<file path="src/rtl/bcd_scan_pkg.sv">
// bcd_scan_pkg
//   Shared definitions for the four-digit BCD counter / display scanner:
//   scan FSM state encoding, blank segment pattern, decade limits and
//   small helpers for picking digits out of the packed BCD count.
package bcd_scan_pkg;

    typedef enum logic [1:0] {
        IDLE    = 2'd0,
        DRIVE   = 2'd1,
        CAPTURE = 2'd2
    } scan_state_t;

    localparam logic [0:6]  SEG_BLANK = 7'b1111111;
    localparam logic [3:0]  BCD_MAX   = 4'd9;
    localparam int unsigned NDIG      = 4;

    // Digit idx (0 = units) of a packed {d3,d2,d1,d0} value.
    function automatic logic [3:0] bcd_digit(input logic [15:0] value,
                                             input logic [1:0]  idx);
        return value[{idx, 2'b00} +: 4];
    endfunction

    // True when digit idx and every more significant digit are zero.
    function automatic logic upper_digits_zero(input logic [15:0] value,
                                               input logic [1:0]  idx);
        logic z;
        z = 1'b1;
        for (int unsigned k = 0; k < NDIG; k++) begin
            if (k >= 32'(idx) && value[4*k +: 4] != 4'd0)
                z = 1'b0;
        end
        return z;
    endfunction

endpackage

</file>
<file path="src/rtl/bcd_scan_ctrl_digit_cell.sv">
// bcd_digit_cell
//   One decade stage of the BCD counter. Counts 0..9 when inc is high,
//   wraps 9 -> 0 and raises carry combinationally in that same cycle so
//   the next stage can be chained as a ripple enable.
// Ports:
//   clk    rising-edge clock
//   rst_n  synchronous active-low reset
//   inc    advance this digit by one
//   clr    synchronous clear (wins over inc)
//   digit  current BCD value
//   carry  inc while digit is 9 (next stage increments)
module bcd_digit_cell
    import bcd_scan_pkg::*;
(
    input  logic       clk,
    input  logic       rst_n,
    input  logic       inc,
    input  logic       clr,
    output logic [3:0] digit,
    output logic       carry
);

    assign carry = inc && (digit == BCD_MAX);

    always_ff @(posedge clk) begin
        if (!rst_n) begin
            digit <= '0;
        end else if (clr) begin
            digit <= '0;
        end else if (inc) begin
            digit <= carry ? 4'd0 : digit + 4'd1;
        end
    end

endmodule

</file>
<file path="src/rtl/bcd_scan_ctrl.sv">
// bcd_scan_ctrl
//   Four-digit decade counter plus a display sequencer that time-shares a
//   single external BCD-to-7-segment decoder across HEX0..HEX3. Each scan
//   slot drives one digit's BCD code on bcd_out, then captures the decoder's
//   active-low result (seg_in, index 0:6 = a..g) into that digit's register.
//
// Parameters:
//   TICK_DIV  clock cycles per count tick (>= 2)
//   SCAN_DIV  clock cycles per scan slot  (>= 3)
//
// Ports:
//   CLOCK_50   system clock, rising edge
//   KEY0       synchronous active-low reset
//   en         count enable
//   clr        synchronous counter clear, active-high
//   bcd_out    registered BCD code to the shared decoder
//   seg_in     decoder result for bcd_out
//   HEX0..HEX3 held segment patterns, active-low, HEX0 = units
//   digit_sel  digit currently being driven/captured
//   count      packed BCD count {d3,d2,d1,d0}
//   carry_out  one-cycle pulse after a 9999 -> 0000 wrap
//
// Build option:
//   BCD_SCAN_LEADING_ZERO_BLANK_EN  blank leading zeros on HEX3..HEX1
module bcd_scan_ctrl
    import bcd_scan_pkg::*;
#(
    parameter int unsigned TICK_DIV = 50000000,
    parameter int unsigned SCAN_DIV = 50000
) (
    input  logic        CLOCK_50,
    input  logic        KEY0,
    input  logic        en,
    input  logic        clr,
    output logic [3:0]  bcd_out,
    input  logic [0:6]  seg_in,
    output logic [0:6]  HEX0,
    output logic [0:6]  HEX1,
    output logic [0:6]  HEX2,
    output logic [0:6]  HEX3,
    output logic [1:0]  digit_sel,
    output logic [15:0] count,
    output logic        carry_out
);

    localparam int unsigned TW = (TICK_DIV > 2) ? $clog2(TICK_DIV) : 1;
    localparam int unsigned SW = (SCAN_DIV > 2) ? $clog2(SCAN_DIV) : 2;

    // ------------------------------------------------------------------
    // Count tick divider
    // ------------------------------------------------------------------
    logic [TW-1:0] tick_div;
    logic          tick;

    assign tick = en && (tick_div == TW'(TICK_DIV - 1));

    always_ff @(posedge CLOCK_50) begin
        if (!KEY0) begin
            tick_div <= '0;
        end else if (clr) begin
            tick_div <= '0;
        end else if (en) begin
            tick_div <= tick ? '0 : tick_div + TW'(1);
        end
    end

    // ------------------------------------------------------------------
    // Decade chain: each stage is enabled by the previous stage's carry
    // ------------------------------------------------------------------
    logic [NDIG-1:0] dig_inc;
    logic [NDIG-1:0] dig_carry;

    assign dig_inc = {dig_carry[NDIG-2:0], tick};

    for (genvar g = 0; g < NDIG; g++) begin : g_digit
        bcd_digit_cell u_cell (
            .clk   (CLOCK_50),
            .rst_n (KEY0),
            .inc   (dig_inc[g]),
            .clr   (clr),
            .digit (count[4*g +: 4]),
            .carry (dig_carry[g])
        );
    end

    // The top stage's carry only exists during the wrapping tick; clr
    // suppresses both the wrap and the pulse.
    always_ff @(posedge CLOCK_50) begin
        if (!KEY0) begin
            carry_out <= 1'b0;
        end else begin
            carry_out <= dig_carry[NDIG-1] && !clr;
        end
    end

    // ------------------------------------------------------------------
    // Scan slot divider (free-running)
    // ------------------------------------------------------------------
    logic [SW-1:0] scan_div;
    logic          scan_tick;

    assign scan_tick = (scan_div == SW'(SCAN_DIV - 1));

    always_ff @(posedge CLOCK_50) begin
        if (!KEY0) begin
            scan_div <= '0;
        end else begin
            scan_div <= scan_tick ? '0 : scan_div + SW'(1);
        end
    end

    // ------------------------------------------------------------------
    // Scan FSM
    // ------------------------------------------------------------------
    scan_state_t state, state_d;
    logic        drive_ld;
    logic        capture_ld;

    always_ff @(posedge CLOCK_50) begin
        if (!KEY0) begin
            state <= IDLE;
        end else begin
            state <= state_d;
        end
    end

    always_comb begin
        state_d    = state;
        drive_ld   = 1'b0;
        capture_ld = 1'b0;
        case (state)
            IDLE: begin
                if (scan_tick)
                    state_d = DRIVE;
            end
            DRIVE: begin
                drive_ld = 1'b1;
                state_d  = CAPTURE;
            end
            CAPTURE: begin
                capture_ld = 1'b1;
                state_d    = IDLE;
            end
            default: begin
                state_d = IDLE;
            end
        endcase
    end

    // ------------------------------------------------------------------
    // Digit drive / capture datapath
    // ------------------------------------------------------------------
    logic [0:6] hex_q [NDIG];
    logic       blank_d;
    logic       blank_q;

    // Blank decision is taken from the same count sample as bcd_out, so a
    // count change between DRIVE and CAPTURE cannot split the two.
`ifdef BCD_SCAN_LEADING_ZERO_BLANK_EN
    assign blank_d = (digit_sel != 2'd0) && upper_digits_zero(count, digit_sel);
`else
    assign blank_d = 1'b0;
`endif

    always_ff @(posedge CLOCK_50) begin
        if (!KEY0) begin
            bcd_out   <= '0;
            digit_sel <= '0;
            blank_q   <= 1'b0;
            for (int unsigned k = 0; k < NDIG; k++)
                hex_q[k] <= SEG_BLANK;
        end else begin
            if (drive_ld) begin
                bcd_out <= bcd_digit(count, digit_sel);
                blank_q <= blank_d;
            end
            if (capture_ld) begin
                hex_q[digit_sel] <= blank_q ? SEG_BLANK : seg_in;
                digit_sel        <= digit_sel + 2'd1;
            end
        end
    end

    assign HEX0 = hex_q[0];
    assign HEX1 = hex_q[1];
    assign HEX2 = hex_q[2];
    assign HEX3 = hex_q[3];

endmodule

</file>
<file path="config.mk">
export PLATFORM = ihp-sg13g2
export DESIGN_NAME = bcd_scan_ctrl
export DESIGN_NICKNAME = d
export VERILOG_FILES = /design/src/rtl/bcd_scan_pkg.sv /design/src/rtl/bcd_scan_ctrl_digit_cell.sv /design/src/rtl/bcd_scan_ctrl.sv
export SDC_FILE = /design/constraint.sdc
export NUM_CORES = 1
export LEC_CHECK = 0
export BUFFER_PORTS_ARGS = -buffer_cell sg13g2_buf_2
export CAP_MARGIN = 20
export CORE_ASPECT_RATIO = 1.25
export CORE_MARGIN = 35
export CORE_UTILIZATION = 55
export DETAILED_ROUTE_END_ITERATION = 10
export GPL_ROUTABILITY_DRIVEN = 0
export GPL_TIMING_DRIVEN = 0
export PLACE_DENSITY = 0.79
export SLEW_MARGIN = 30
export SYNTH_ARGS = -nofsm -noshare
export SYNTH_HDL_FRONTEND = slang
export SYNTH_SLANG_ARGS = --single-unit
</file>
<file path="constraint.sdc">
create_clock -name CLOCK_50 -period 2.05 [get_ports CLOCK_50]
set_clock_uncertainty 0.2 [all_clocks]
set_input_delay 0.41 -clock CLOCK_50 [delete_from_list [all_inputs] [get_ports CLOCK_50]]
set_output_delay 0.41 -clock CLOCK_50 [all_outputs]
set_load 0.005 [all_outputs]
</file>
==> results of run 1 <==
worst paths after layout:
| check | startpoint | to | depth (start not counted) |
|---|---|---|---|
| max | tick_div[5]$_SDFFE_PP0P_ | g_digit[2].u_cell.digit[2]$_SDFFE_PP0P_ | 8 |
| max reg2reg | tick_div[5]$_SDFFE_PP0P_ | g_digit[2].u_cell.digit[2]$_SDFFE_PP0P_ | 8 |
| min | KEY0 | hex_q[0][6]$_SDFFCE_PN1P_ | 2 |
| min reg2reg | state[1]$_SDFFE_PN0P_ | state[0]$_SDFFE_PN0P_ | 1 |
layout make-up:
cell class                 count  area, um^2  area share
tie                           95       689.5     0.06851
inverter                      22       119.8     0.01190
sequential                    95        4654      0.4624
clock inverter                 1       5.443   0.0005408
timing repair buffer          76       660.4     0.06562
buffer                        27       254.0     0.02524
multi-input combinational    326        3290      0.3268
clock buffer                  17       391.9     0.03894
state kept, by name (all words and copies together), names as in the netlist:
register and count:
tick_div 26, scan_div 16, g_digit.u_cell.digit 16, digit_sel 2, hex_q 28, state 2, carry_out 1, bcd_out 4
cell usage after synthesis (6+ instances only):
cell type        instances
sg13g2_xor2_1           26
sg13g2_nand2b_1          9
sg13g2_dfrbpq_1         95
sg13g2_nand4_1           9
sg13g2_nor3_1           22
sg13g2_nand2_1          57
sg13g2_and4_1            7
sg13g2_nand3_1          34
sg13g2_and3_1            7
sg13g2_buf_1            17
sg13g2_inv_1            22
sg13g2_and2_1            6
sg13g2_buf_2             6
sg13g2_nor2b_1           8
sg13g2_xnor2_1          25
sg13g2_a21oi_1          23
sg13g2_nor2_1           66
report_power, final:
| part | internal, uW | total, uW | switching [uW] |
|---|---|---|---|
| sequential | 2430 | 2440 | 3.66 |
| combinational | 16.0 | 67.1 | 51.0 |
| clock | 590 | 1030 | 437 |
| total | 3040 | 3530 | 492 |
routing by layer:
| metal | vias up | track usage | part of all wire |
|---|---|---|---|
| Metal1 | 1914 | - | - |
| Metal2 | 1566 | 0.1447 | 0.60 |
| Metal3 | 37 | 0.07768 | 0.39 |
| Metal4 | 0 | 0 | 0.010 |
| Metal5 | - | 0 | 0 |
layout by cell type, fill, tap and decap left out, drive strengths merged:
cell type  count
nand2         57
nor2b          8
nor4           5
tiehi         95
nand4          9
or4            1
or2            1
and4           7
nand2b         9
dfrbpq        95
nand3         34
mux2           2
a21o           4
a21oi         23
xnor2         25
xor2          26
a22oi          2
nor3          22
and3           7
inv           23
nor2          69
and2           6
buf          120
mux4           4
nand3b         1
o21ai          4
critical path, cell delays in order, from the launching register on:
cell	delay (ns)
sg13g2_dfrbpq_1	0.21
sg13g2_nand4_1	0.24
sg13g2_nor4_2	0.27
sg13g2_and4_1	0.24
sg13g2_buf_8	0.08
sg13g2_buf_1	0.15
sg13g2_nand3_1	0.14
sg13g2_xor2_1	0.13
sg13g2_nor2_1	0.06
per-stage QoR:
stage / instances / utilization / setup WS (ns)
CTS: 659 / 0.6921 / 0.1915
finish: 659 / 0.6921 / 0.1878
floorplan: 565 / - / 0.4315
global placement: 625 / 0.6568 / 0.2095
detailed placement: 641 / 0.6648 / 0.009471
global route: 659 / 0.6921 / 0.04668
cells by family (layout without fill, tap and decap cells):
group | count (synthesis) | after routing | share of synthesized area
AND/OR/NAND/NOR | 236 | 236 | 0.2454
other | 1 | 95 | 0.0008718
XOR/XNOR | 51 | 51 | 0.08893
AO/OA/AOI/OAI | 33 | 33 | 0.03813
multiplexers | 6 | 6 | 0.02267
buffers and inverters | 49 | 143 | 0.04490
flip-flops | 95 | 95 | 0.5591
==> key figures, run 1 <==
Status
  – Run status: finished with violations
  – Violated checks: max-fanout violations

Drt
  – Length of routed Metal4 wiring: 152 um
  – Total iterations of the first detailed-routing run: 4
  – Drt first-iter violations: 166
  – Vias per cell: 5.337
  – Routed vias: 3517
  – Routed wire per std cell: 22.19 um
  – Total routed wire length on the Metal2 layer: 8768 um
  – Total wire length after detailed routing: 14620 um
  – Metal3 wire length: 5702 um
  – DRC viols: 0
  – Post-detailed-route count of antenna-violating nets: 0

STA
  – Finish-stage setup viols: 0
  – Number of max-fanout violations in the final report: 1
  – Share of the cycle needed by the critical path after routing: 0.9084
  – Min Clock Period, post-route: 1.862 ns
  – Sum Neg Setup Slack: 0 ns
  – Max-slew headroom at the worst pin: 0.8663
  – Highest achievable clock rate: 0.5370 GHz
  – Slew at the pin closest to its max-slew limit: 0.3352 ns
  – Smallest hold slack: 0.03987 ns
  – Final slew viol count: 0
  – Unrepaired setup endpoints after global routing: no
  – Hold Fails Final Rpt: 0

Global routing
  – Pin count of the biggest net entering global routing: 17
  – Number of global-route vias before repair: 3604
  – Aggregate global-route resource usage: 0.05354
  – First-pass GRT wire length: 23130 um
  – Total overflow reported by the global router: 0
  – Number of antenna violations at the first check in global routing: 0

Final layout
  – Post-route cell area: 0.01006 mm^2
  – Antenna Diode Count: 0
  – Proportion of layout cells with a drive suffix above 1: 0.1396
  – # nets final: 671
  – Filler instances: 675
  – Area overhead of the layout relative to synthesis: 20.90%

Die
  – Die Outline Area: 0.03737 mm^2
  – Starting density of the core: 0.5724
  – Tap cells: 0
  – Core footprint: 0.01454 mm^2
  – Floorplan die height: 207.5 um
  – Die width: 180.0 um
  – Number of top-level pins: 62
  – Standard-cell rows: 35

Logic synthesis
  – Count of synthesis-stage warnings from yosys: 1
  – Number of standard cells after synthesis: 471
  – Cell type with the largest total area after synthesis: sg13g2_dfrbpq_1
  – Sequential element share of the synthesized area: 0.5591
  – Leading post-synthesis cells by cell area: sg13g2_dfrbpq_1, sg13g2_nor2_1, sg13g2_nand2_1
  – Leading register cell type out of synthesis: sg13g2_dfrbpq_1
  – Synthesized cell area: 0.008324 mm^2
  – Share of the synthesized area in the top cell type: 0.5591
  – Count of state elements after synthesis: 95
  – Synth cell types: 31
  – Avg Cell Area, Syn: 17.67 um^2

Clock network
  – Clock buffer depth: 2
  – Number of H-tree levels: 4
  – Post-cts gate resize count: 0
  – Clock network latency to the later pin of the worst-skew pair: 0.34 ns
  – Number of setup buffers added after CTS: 0
  – CTS hold repair buffers: 0
  – Root buffer cell: sg13g2_buf_4
  – Total clock sinks: 95
  – Clock transition at path regs: 0.04 ns
  – Clock tree from TritonCTS: built
  – TritonCTS buffer count: 17

Worst hold path
  – Tightest Hold Check Type: in2reg

Worst setup path
  – R2R setup slack: 0.19 ns
  – Data required time of the worst path: 2.06 ns
  – Arr. time, crit path: 1.87 ns
  – Worst-path maximum fanout: 8
  – Critical Path Sink Type: flip-flop
  – Startpoint type of the worst setup path: flip-flop
  – Setup CP Type: reg2reg

Place
  – Placed standard-cell area: 0.009667 mm^2
  – Detailed placer's ending HPWL: 11900 um
  – Port bufs: 60

Flow run
  – Max-Cap Viols: 0

Power and ir drop
  – Maximum vdd drop: 3111 uV
  – Power Density: 350.8 mW/mm^2
  – Total leakage power: 0.3309 uW
  – Design Power: 3530 uW
No activity file was read; power rests on OpenSTA's default activity.
==> run 2, diff against run 1 <==
--- a/config.mk
+++ b/config.mk
@@ -9,11 +9,12 @@
 export CAP_MARGIN = 20
 export CORE_ASPECT_RATIO = 1.25
 export CORE_MARGIN = 35
-export CORE_UTILIZATION = 55
+export CORE_UTILIZATION = 58
+export CTS_BUF_LIST = sg13g2_buf_4 sg13g2_buf_8 sg13g2_buf_16
 export DETAILED_ROUTE_END_ITERATION = 10
 export GPL_ROUTABILITY_DRIVEN = 0
 export GPL_TIMING_DRIVEN = 0
-export PLACE_DENSITY = 0.79
+export PLACE_DENSITY = 0.82
 export SLEW_MARGIN = 30
 export SYNTH_ARGS = -nofsm -noshare
 export SYNTH_HDL_FRONTEND = slang
==> run 2 against run 1 <==
  * The run still ends with max-fanout violations unresolved
  * Critical endpoint is now g_digit[2].u_cell.digit[0]$_SDFFE_PP0P_
  * Critical path type is now in2reg
  * Critical path depth is 2 higher
  * Register-to-register slack about the same
  * Hold slack better by 0.043 ns
==> key figures, run 2 (synthesized netlist as in run 1, its figures left out) <==
Worst setup path
  – Family with the most delay on the worst path: simple AND/OR/NAND/NOR gates
  – Count of cell instances traversed by the critical path: 10 (+2)
  – Setup CP Type: in2reg
  – Critical Path Sink: g_digit[2].u_cell.digit[0]$_SDFFE_PP0P_
  – Path depth of the worst reg2reg path: 8 (unchanged)
  – Critical path startpoint: en
  – Worst-path maximum fanout: 8 (unchanged)
  – Number of buffers and inverters on the critical path: 4 (+2)
  – Largest incremental delay on the critical path: 0.35 ns (+0.08 ns)
  – Arr. time, crit path: 2.07 ns (+0.20 ns)
  – R2R setup slack: 0.20 ns (about the same)
  – Reg-to-reg critical path startpoint: tick_div[4]$_SDFFE_PP0P_
  – Data required time of the worst path: 2.19 ns (+0.13 ns)
  – Startpoint type of the worst setup path: primary input
  – Slowest stage cell, crit path: sg13g2_dlygate4sd3_1
  – Cell Chain, Critical Path: dlygate4sd3_1, buf_2, nand3_1, nor4_2, and4_1, buf_8, buf_1, nand4_1, xnor2_1, nor2_2
  – Worst R2R End: g_digit[2].u_cell.digit[0]$_SDFFE_PP0P_
  – Critical Path Sink Type: flip-flop

Drt
  – Routed wire per std cell: 24.24 um (+9.2%)
  – DRC viols: 0 (unchanged)
  – Post-detailed-route count of antenna-violating nets: 0 (unchanged)
  – Drt first-iter violations: 244 (+47%)
  – Total iterations of the first detailed-routing run: 5 (+1)
  – Total wire length after detailed routing: 16240 um (+11%)
  – Vias per cell: 5.464 (+2.4%)
  – Routed vias: 3661 (+4.1%)

Die
  – Standard-cell rows: 34 (-2.9%)
  – Starting density of the core: 0.6051 (+0.03269)
  – Die width: 177.2 um (-1.6%)
  – Floorplan die height: 203.9 um (-1.7%)
  – Tap cells: 0 (unchanged)
  – Number of top-level pins: 62 (unchanged)
  – Core footprint: 0.01376 mm^2 (-5.4%)
  – Die Outline Area: 0.03613 mm^2 (-3.3%)

Global routing
  – Total overflow reported by the global router: 0 (unchanged)
  – Pin count of the biggest net entering global routing: 17 (unchanged)
  – Number of antenna violations at the first check in global routing: 0 (unchanged)
  – Aggregate global-route resource usage: 0.05988 (+0.006337)
  – Number of global-route vias before repair: 3623 (+0.53%)
  – First-pass GRT wire length: 24830 um (+7.3%)

STA
  – Hold Fails Final Rpt: 0 (unchanged)
  – Sum Neg Setup Slack: 0 ns (unchanged)
  – Final slew viol count: 0 (unchanged)
  – Slew at the pin closest to its max-slew limit: 0.3512 ns (+0.01597 ns)
  – Min Clock Period, post-route: 1.933 ns (+0.07106 ns)
  – Highest achievable clock rate: 0.5173 GHz (-3.7%)
  – Max-slew headroom at the worst pin: 0.8599 (-0.006370)
  – Number of max-fanout violations in the final report: 1 (unchanged)
  – Unrepaired setup endpoints after global routing: no
  – Finish-stage setup viols: 0 (unchanged)
  – Share of the cycle needed by the critical path after routing: 0.9431 (+0.03467)

Final layout
  – Post-route cell area: 0.01060 mm^2 (+5.3%)
  – # nets final: 682 (+1.6%)
  – Area overhead of the layout relative to synthesis: 27.33%
  – Leading cell types in the layout, fill and taps excluded: sg13g2_dfrbpq_1, sg13g2_tiehi, sg13g2_nor2_1, sg13g2_buf_2, sg13g2_nand2_1
  – Proportion of layout cells with a drive suffix above 1: 0.1388 (-0.0007995)
  – Registers with the most flip-flops: hex_q (28), tick_div (26)
  – Most flops, register: hex_q
  – Antenna Diode Count: 0 (unchanged)
  – Final core utilization: 0.7705 (+0.07843)
  – Fin cells: 670 (+1.7%)
  – Number of flip-flops in the largest register: 28 (unchanged)

Clock network
  – Clock buffer depth: 2 (unchanged)
  – Root buffer cell: sg13g2_buf_4
  – Clock transition at path regs: 0.04 ns (about the same)
  – Clock tree from TritonCTS: built
  – Clock network latency to the later pin of the worst-skew pair: 0.45 ns (+0.11 ns)
  – Total clock sinks: 95 (unchanged)
  – Number of setup buffers added after CTS: 0 (unchanged)
  – Number of H-tree levels: 4 (unchanged)
  – TritonCTS buffer count: 17 (unchanged)

Status
  – Run status: finished with violations
  – Violated checks: max-fanout violations

Place
  – Cell count after placement: 641 (unchanged)
  – Detailed placer's ending HPWL: 12240 um (+2.9%)
  – Port bufs: 60 (unchanged)
  – Placed standard-cell area: 0.009667 mm^2 (unchanged)

Power and ir drop
  – Total leakage power: 0.2650 uW (-20%)
  – Power Density: 401.4 mW/mm^2 (+14%)
  – Maximum vdd drop: 8921 uV (+190%)

Flow run
  – Max-Cap Viols: 0 (unchanged)

Worst hold path
  – Tightest Hold Check Type: reg2reg
  – Worst hold stages: 1 (-1)
==> run 2: changes by cell type in the layout (fill, tap and decap cells not counted) <==
cell	delta
sg13g2_buf_8	-16
sg13g2_dlygate4sd3_1	+11
sg13g2_buf_16	+16
sg13g2_nor3_1	-1
sg13g2_nor3_2	+1
==> run 2: where the power goes <==
group / internal [uW] / switching, uW / total, uW
combinational: 26.2 / 56.8 / 83.1
clock: 1190 / 544 / 1740
sequential: 2430 / 3.76 / 2440
total: 3650 / 605 / 4260
==> run 2: per-layer routing <==
metal | GRT usage | vias to the layer above | part of all wire | wire length (um)
Metal3 | 0.07760 | 67 | 0.37 | 5943
Metal5 | 0 | - | 0 | 0
Metal4 | 0.0006039 | 0 | 0.018 | 287
Metal2 | 0.1710 | 1654 | 0.62 | 10010
Metal1 | - | 1940 | - | -
==> run 2: worst min path at each step <==
stage,startpoint,endpoint
floorplan,state[0]$_SDFFE_PN0P_,state[0]$_SDFFE_PN0P_
finish,state[1]$_SDFFE_PN0P_,state[0]$_SDFFE_PN0P_
global route,state[1]$_SDFFE_PN0P_,state[0]$_SDFFE_PN0P_
global placement,state[1]$_SDFFE_PN0P_,state[0]$_SDFFE_PN0P_
CTS,state[1]$_SDFFE_PN0P_,state[0]$_SDFFE_PN0P_
detailed placement,state[1]$_SDFFE_PN0P_,state[0]$_SDFFE_PN0P_
==> run 2: what timing repair did <==
item / 4_1_cts / 5_1_grt
gates resized for setup: 0 / 1
endpoints found under the hold margin: 34 / 0
endpoints found under the setup margin: 0 / 3
hold buffers: 11 / 0
==> run 2: area by class of cell <==
| type | count | area (um^2) |
|---|---|---|
| Fill cell | 572 | 3157 |
| Buffer | 27 | 254.0 |
| Timing Repair Buffer | 87 | 840.1 |
| Tie cell | 95 | 689.5 |
| Clock buffer | 17 | 740.3 |
| Inverter | 22 | 119.8 |
| Sequential cell | 95 | 4654 |
| Multi-Input combinational cell | 326 | 3297 |
| Clock inverter | 1 | 5.443 |
==> run 2: through the flow <==
stage / total power (uW) / hold slack, ns / setup slack [ns]
after CTS: 4264 / 0.08045 / 0.1150
after detailed placement: 2527 / 0.06497 / 0.001496
after global routing: 4346 / 0.09450 / 0.01537
after global placement: 2520 / 0.05731 / 0.2229
final: 4255 / 0.08290 / 0.1167
after floorplan: 2501 / 0.04934 / 0.4315
==> run 3, diff against run 2 <==
--- a/config.mk
+++ b/config.mk
@@ -5,16 +5,17 @@
 export SDC_FILE = /design/constraint.sdc
 export NUM_CORES = 1
 export LEC_CHECK = 0
+export ABC_AREA = 1
 export BUFFER_PORTS_ARGS = -buffer_cell sg13g2_buf_2
 export CAP_MARGIN = 20
 export CORE_ASPECT_RATIO = 1.25
 export CORE_MARGIN = 35
-export CORE_UTILIZATION = 58
+export CORE_UTILIZATION = 57
 export CTS_BUF_LIST = sg13g2_buf_4 sg13g2_buf_8 sg13g2_buf_16
 export DETAILED_ROUTE_END_ITERATION = 10
 export GPL_ROUTABILITY_DRIVEN = 0
 export GPL_TIMING_DRIVEN = 0
-export PLACE_DENSITY = 0.82
+export PLACE_DENSITY = 0.81
 export SLEW_MARGIN = 30
 export SYNTH_ARGS = -nofsm -noshare
 export SYNTH_HDL_FRONTEND = slang
==> run 3 against run 2 <==
  * The run still ends with max-fanout violations unresolved
  * Clock power barely moved
  * Final area fell by 3.0%
  * Via count increased by 2.5%
  * Sequential share of layout area grew 1.4 points
  * Wire length down 3.4%
  * Synthesized area shrank 1.7%
  * Register-to-register slack barely moved
  * First-iteration DRC count fell by 3.3%
  * Fmax decreased by 1.5%
  * Combinational power decreased by 1%
  * Critical endpoint is now hex_q[1][1]$_SDFFCE_PN1P_
  * Largest power group unchanged
==> key figures, run 3 <==
Drt
  – Drt first-iter violations: 236 (-3.3%)
  – Post-detailed-route count of antenna-violating nets: 0 (unchanged)
  – Routed vias: 3753 (+2.5%)
  – Total wire length after detailed routing: 15680 um (-3.4%)
  – Total iterations of the first detailed-routing run: 4 (-1)
  – Vias per cell: 5.455 (-0.17%)
  – Routed wire per std cell: 22.79 um (-6.0%)
  – DRC viols: 0 (unchanged)

Clock network
  – Clock buffer depth: 2 (unchanged)
  – Clock network latency to the later pin of the worst-skew pair: 0.46 ns (about the same)
  – Number of H-tree levels: 4 (unchanged)
  – Root buffer cell: sg13g2_buf_4
  – Clock transition at path regs: 0.04 ns (about the same)
  – TritonCTS buffer count: 17 (unchanged)
  – Clock tree from TritonCTS: built
  – Total clock sinks: 95 (unchanged)

Logic synthesis
  – Dominant combinational cell family by area after synthesis: simple AND/OR/NAND/NOR gates
  – Dominant cell by count in the synthesized netlist: sg13g2_dfrbpq_1
  – Synth cell types: 30 (-3.2%)
  – Count of state elements after synthesis: 95 (unchanged)
  – Count of synthesis-stage warnings from yosys: 1 (unchanged)
  – Xor and xnor fraction of the mapped netlist area: 0.01064 (-0.07829)
  – Fraction of the mapped netlist area in compound gates: 0.05247 (+0.01434)
  – Number of standard cells after synthesis: 506 (+7.4%)
  – Sequential element share of the synthesized area: 0.5685 (+0.009443)
  – Leading post-synthesis cells by cell area: sg13g2_dfrbpq_1, sg13g2_nor2_1, sg13g2_inv_1
  – Post-synthesis simple-gate area fraction: 0.2609 (+0.01545)
  – Leading register cell type out of synthesis: sg13g2_dfrbpq_1
  – Multiplexer area fraction after synthesis: 0.04433 (+0.02166)
  – Avg Cell Area, Syn: 16.18 um^2 (-8.5%)
  – Cell type with the largest total area after synthesis: sg13g2_dfrbpq_1
  – Synthesized cell area: 0.008187 mm^2 (-1.7%)
  – Share of the synthesized area in the top cell type: 0.5685 (+0.009443)
  – Commonest cells in the synthesized netlist: sg13g2_dfrbpq_1, sg13g2_nor2_1, sg13g2_inv_1

Die
  – Number of top-level pins: 62 (unchanged)
  – Tap cells: 0 (unchanged)
  – Floorplan die height: 204.0 um (about the same)
  – Core footprint: 0.01376 mm^2 (unchanged)
  – Die Outline Area: 0.03615 mm^2 (about the same)
  – Starting density of the core: 0.5951 (-0.01002)
  – Die width: 177.2 um (about the same)
  – Standard-cell rows: 34 (unchanged)

Final layout
  – Final core utilization: 0.7470 (-0.02348)
  – Antenna Diode Count: 0 (unchanged)
  – Registers with the most flip-flops: hex_q (28), tick_div (26)
  – Area overhead of the layout relative to synthesis: 25.53%
  – Proportion of layout cells with a drive suffix above 1: 0.1366 (-0.002178)
  – Filler instances: 627 (+9.6%)
  – Number of flip-flops in the largest register: 28 (unchanged)
  – # nets final: 700 (+2.6%)
  – Leading cell types in the layout, fill and taps excluded: sg13g2_dfrbpq_1, sg13g2_tiehi, sg13g2_nor2_1
  – Most flops, register: hex_q

Global routing
  – Total overflow reported by the global router: 0 (unchanged)
  – Aggregate global-route resource usage: 0.05883 (-0.001050)
  – Number of antenna violations at the first check in global routing: 0 (unchanged)
  – First-pass GRT wire length: 24160 um (-2.7%)
  – Number of global-route vias before repair: 3665 (+1.2%)
  – Pin count of the biggest net entering global routing: 17 (unchanged)

Worst setup path
  – Critical Path Sink Type: flip-flop
  – Slowest stage cell, crit path: sg13g2_dlygate4sd3_1
  – Path depth of the worst reg2reg path: 10 (+2)
  – Arr. time, crit path: 2.10 ns (+0.03 ns)
  – Setup CP Type: in2reg
  – Startpoint type of the worst setup path: primary input
  – Largest incremental delay on the critical path: 0.37 ns (+0.02 ns)
  – Data required time of the worst path: 2.19 ns (about the same)
  – Worst-path maximum fanout: 8 (unchanged)
  – Cell Chain, Critical Path: dlygate4sd3_1, buf_2, inv_2, buf_1, nor2_1, inv_1, nor2_1, nor2_1, mux2_1
  – Cell with the most instances on the worst path: sg13g2_nor2_1

Power and ir drop
  – Switching power total: 579.9 uW (-4.1%)
  – Maximum vdd drop: 4758 uV (-47%)
  – Total leakage power: 0.2730 uW (+3.0%)
  – Switching power as a share of total power: 0.1370 (-0.005099)
  – Logic pwr share: 0.019 (about the same)
  – Share of total power in the clock network: 0.406 (-0.002)
  – Power Density: 411.8 mW/mm^2 (+2.6%)
  – Cell-internal power: 3652 uW (about the same)
  – Sequential share of power: 0.575 (+0.003)

STA
  – Unrepaired setup endpoints after global routing: no
  – Hold Fails Final Rpt: 0 (unchanged)
  – Slew at the pin closest to its max-slew limit: 0.4978 ns (+0.1466 ns)
  – Number of max-fanout violations in the final report: 1 (unchanged)
  – Final slew viol count: 0 (unchanged)
  – Share of the cycle needed by the critical path after routing: 0.9575 (+0.01440)
  – Sum Neg Setup Slack: 0 ns (unchanged)
  – Worst Slack Setup Final: 0.08722 ns (-0.02951 ns)
  – Highest achievable clock rate: 0.5095 GHz (-1.5%)
  – Min Clock Period, post-route: 1.963 ns (+0.02951 ns)
  – Max-slew headroom at the worst pin: 0.8015 (-0.05846)
  – Finish-stage setup viols: 0 (unchanged)

Status
  – Run status: finished with violations
  – Violated checks: max-fanout violations

Place
  – Detailed placer's ending HPWL: 12770 um (+4.4%)
  – Port bufs: 60 (unchanged)
  – Pre-CTS WS: 0.05458 ns (+0.05308 ns)

Flow run
  – Max-Cap Viols: 0 (unchanged)

Worst hold path
  – Tightest Hold Check Type: in2reg
  – Worst hold stages: 3 (+2)
==> run 3: layout make-up <==
cell class / count / area, um^2 / share of cell area
tie cells: 95 / 689.5 / 0.06709
plain buffers: 10 / 78.02 / 0.007592
clock inverters: 1 / 5.443 / 0.0005297
multi-input cells: 321 / 3016 / 0.2934
inverters: 79 / 431.8 / 0.04202
flip-flops and latches: 95 / 4654 / 0.4529
repair buffers: 70 / 662.3 / 0.06444
clock buffers: 17 / 740.3 / 0.07203
==> run 3: through the flow <==
stage	hold WS (ns)	instance area, um^2	instances	total power (uW)
2_1_floorplan	0.03878	8869	600	2511
3_3_place_gp	0.04576	9413	660	2527
3_5_place_dp	0.05873	9449	665	2531
4_1_cts	0.03946	10280	688	4259
5_1_grt	0.04302	10280	688	4337
6_report	0.06508	10280	688	4232
==> run 3: logic make-up after synthesis <==
| group | after synthesis |
|---|---|
| buf+inv | 89 |
| simple gates | 251 |
| other cells | 1 |
| xor+xnor | 6 |
| flops | 95 |
| compound gates | 44 |
| mux | 20 |
==> run 3: critical path: cells and delay by family <==
kind          cells  cell delay, ns
buf+inv           5            0.80
mux               1            0.25
simple gates      3            0.64
==> run 3: power by group through the flow <==
stage | Sequential, uW | Clock [uW] | Combinational, uW
finish | 2430 | 1720 | 82.1
global route | 2430 | 1810 | 91.9
CTS | 2430 | 1750 | 78.3
detailed placement | 2460 | 0 | 71.7
global placement | 2460 | 0 | 68.4
floorplan | 2460 | 0 | 52.4
==> run 3: worst paths after layout <==
check | startpoint | to | slack, ns
worst max-delay path | KEY0 | hex_q[1][1]$_SDFFCE_PN1P_ | 0.09
worst min-delay path | seg_in[4] | hex_q[3][2]$_DFFE_PP_ | 0.07
worst max register to register | tick_div[24]$_SDFFE_PP0P_ | g_digit[3].u_cell.digit[1]$_SDFFE_PP0P_ | 0.20
worst min register to register | state[1]$_SDFFE_PN0P_ | state[0]$_SDFFE_PN0P_ | 0.07
==> run 3: repair_timing <==
| action | in CTS | in global routing |
|---|---|---|
| endpoints found under the hold margin | 16 | 0 |
| setup buffers | 0 | 0 |
| gates resized for setup | 0 | 0 |
| hold buffers | 5 | 0 |
==> run 3: metal layers <==
| layer | part of all wire | global-route usage | routed length [um] | vias up |
|---|---|---|---|---|
| Metal1 | - | - | - | 2000 |
| Metal2 | 0.59 | 0.1652 | 9207 | 1659 |
| Metal3 | 0.38 | 0.07856 | 5905 | 94 |
| Metal4 | 0.036 | 0.0004832 | 568 | 0 |
| Metal5 | 0 | 0 | 0 | - |
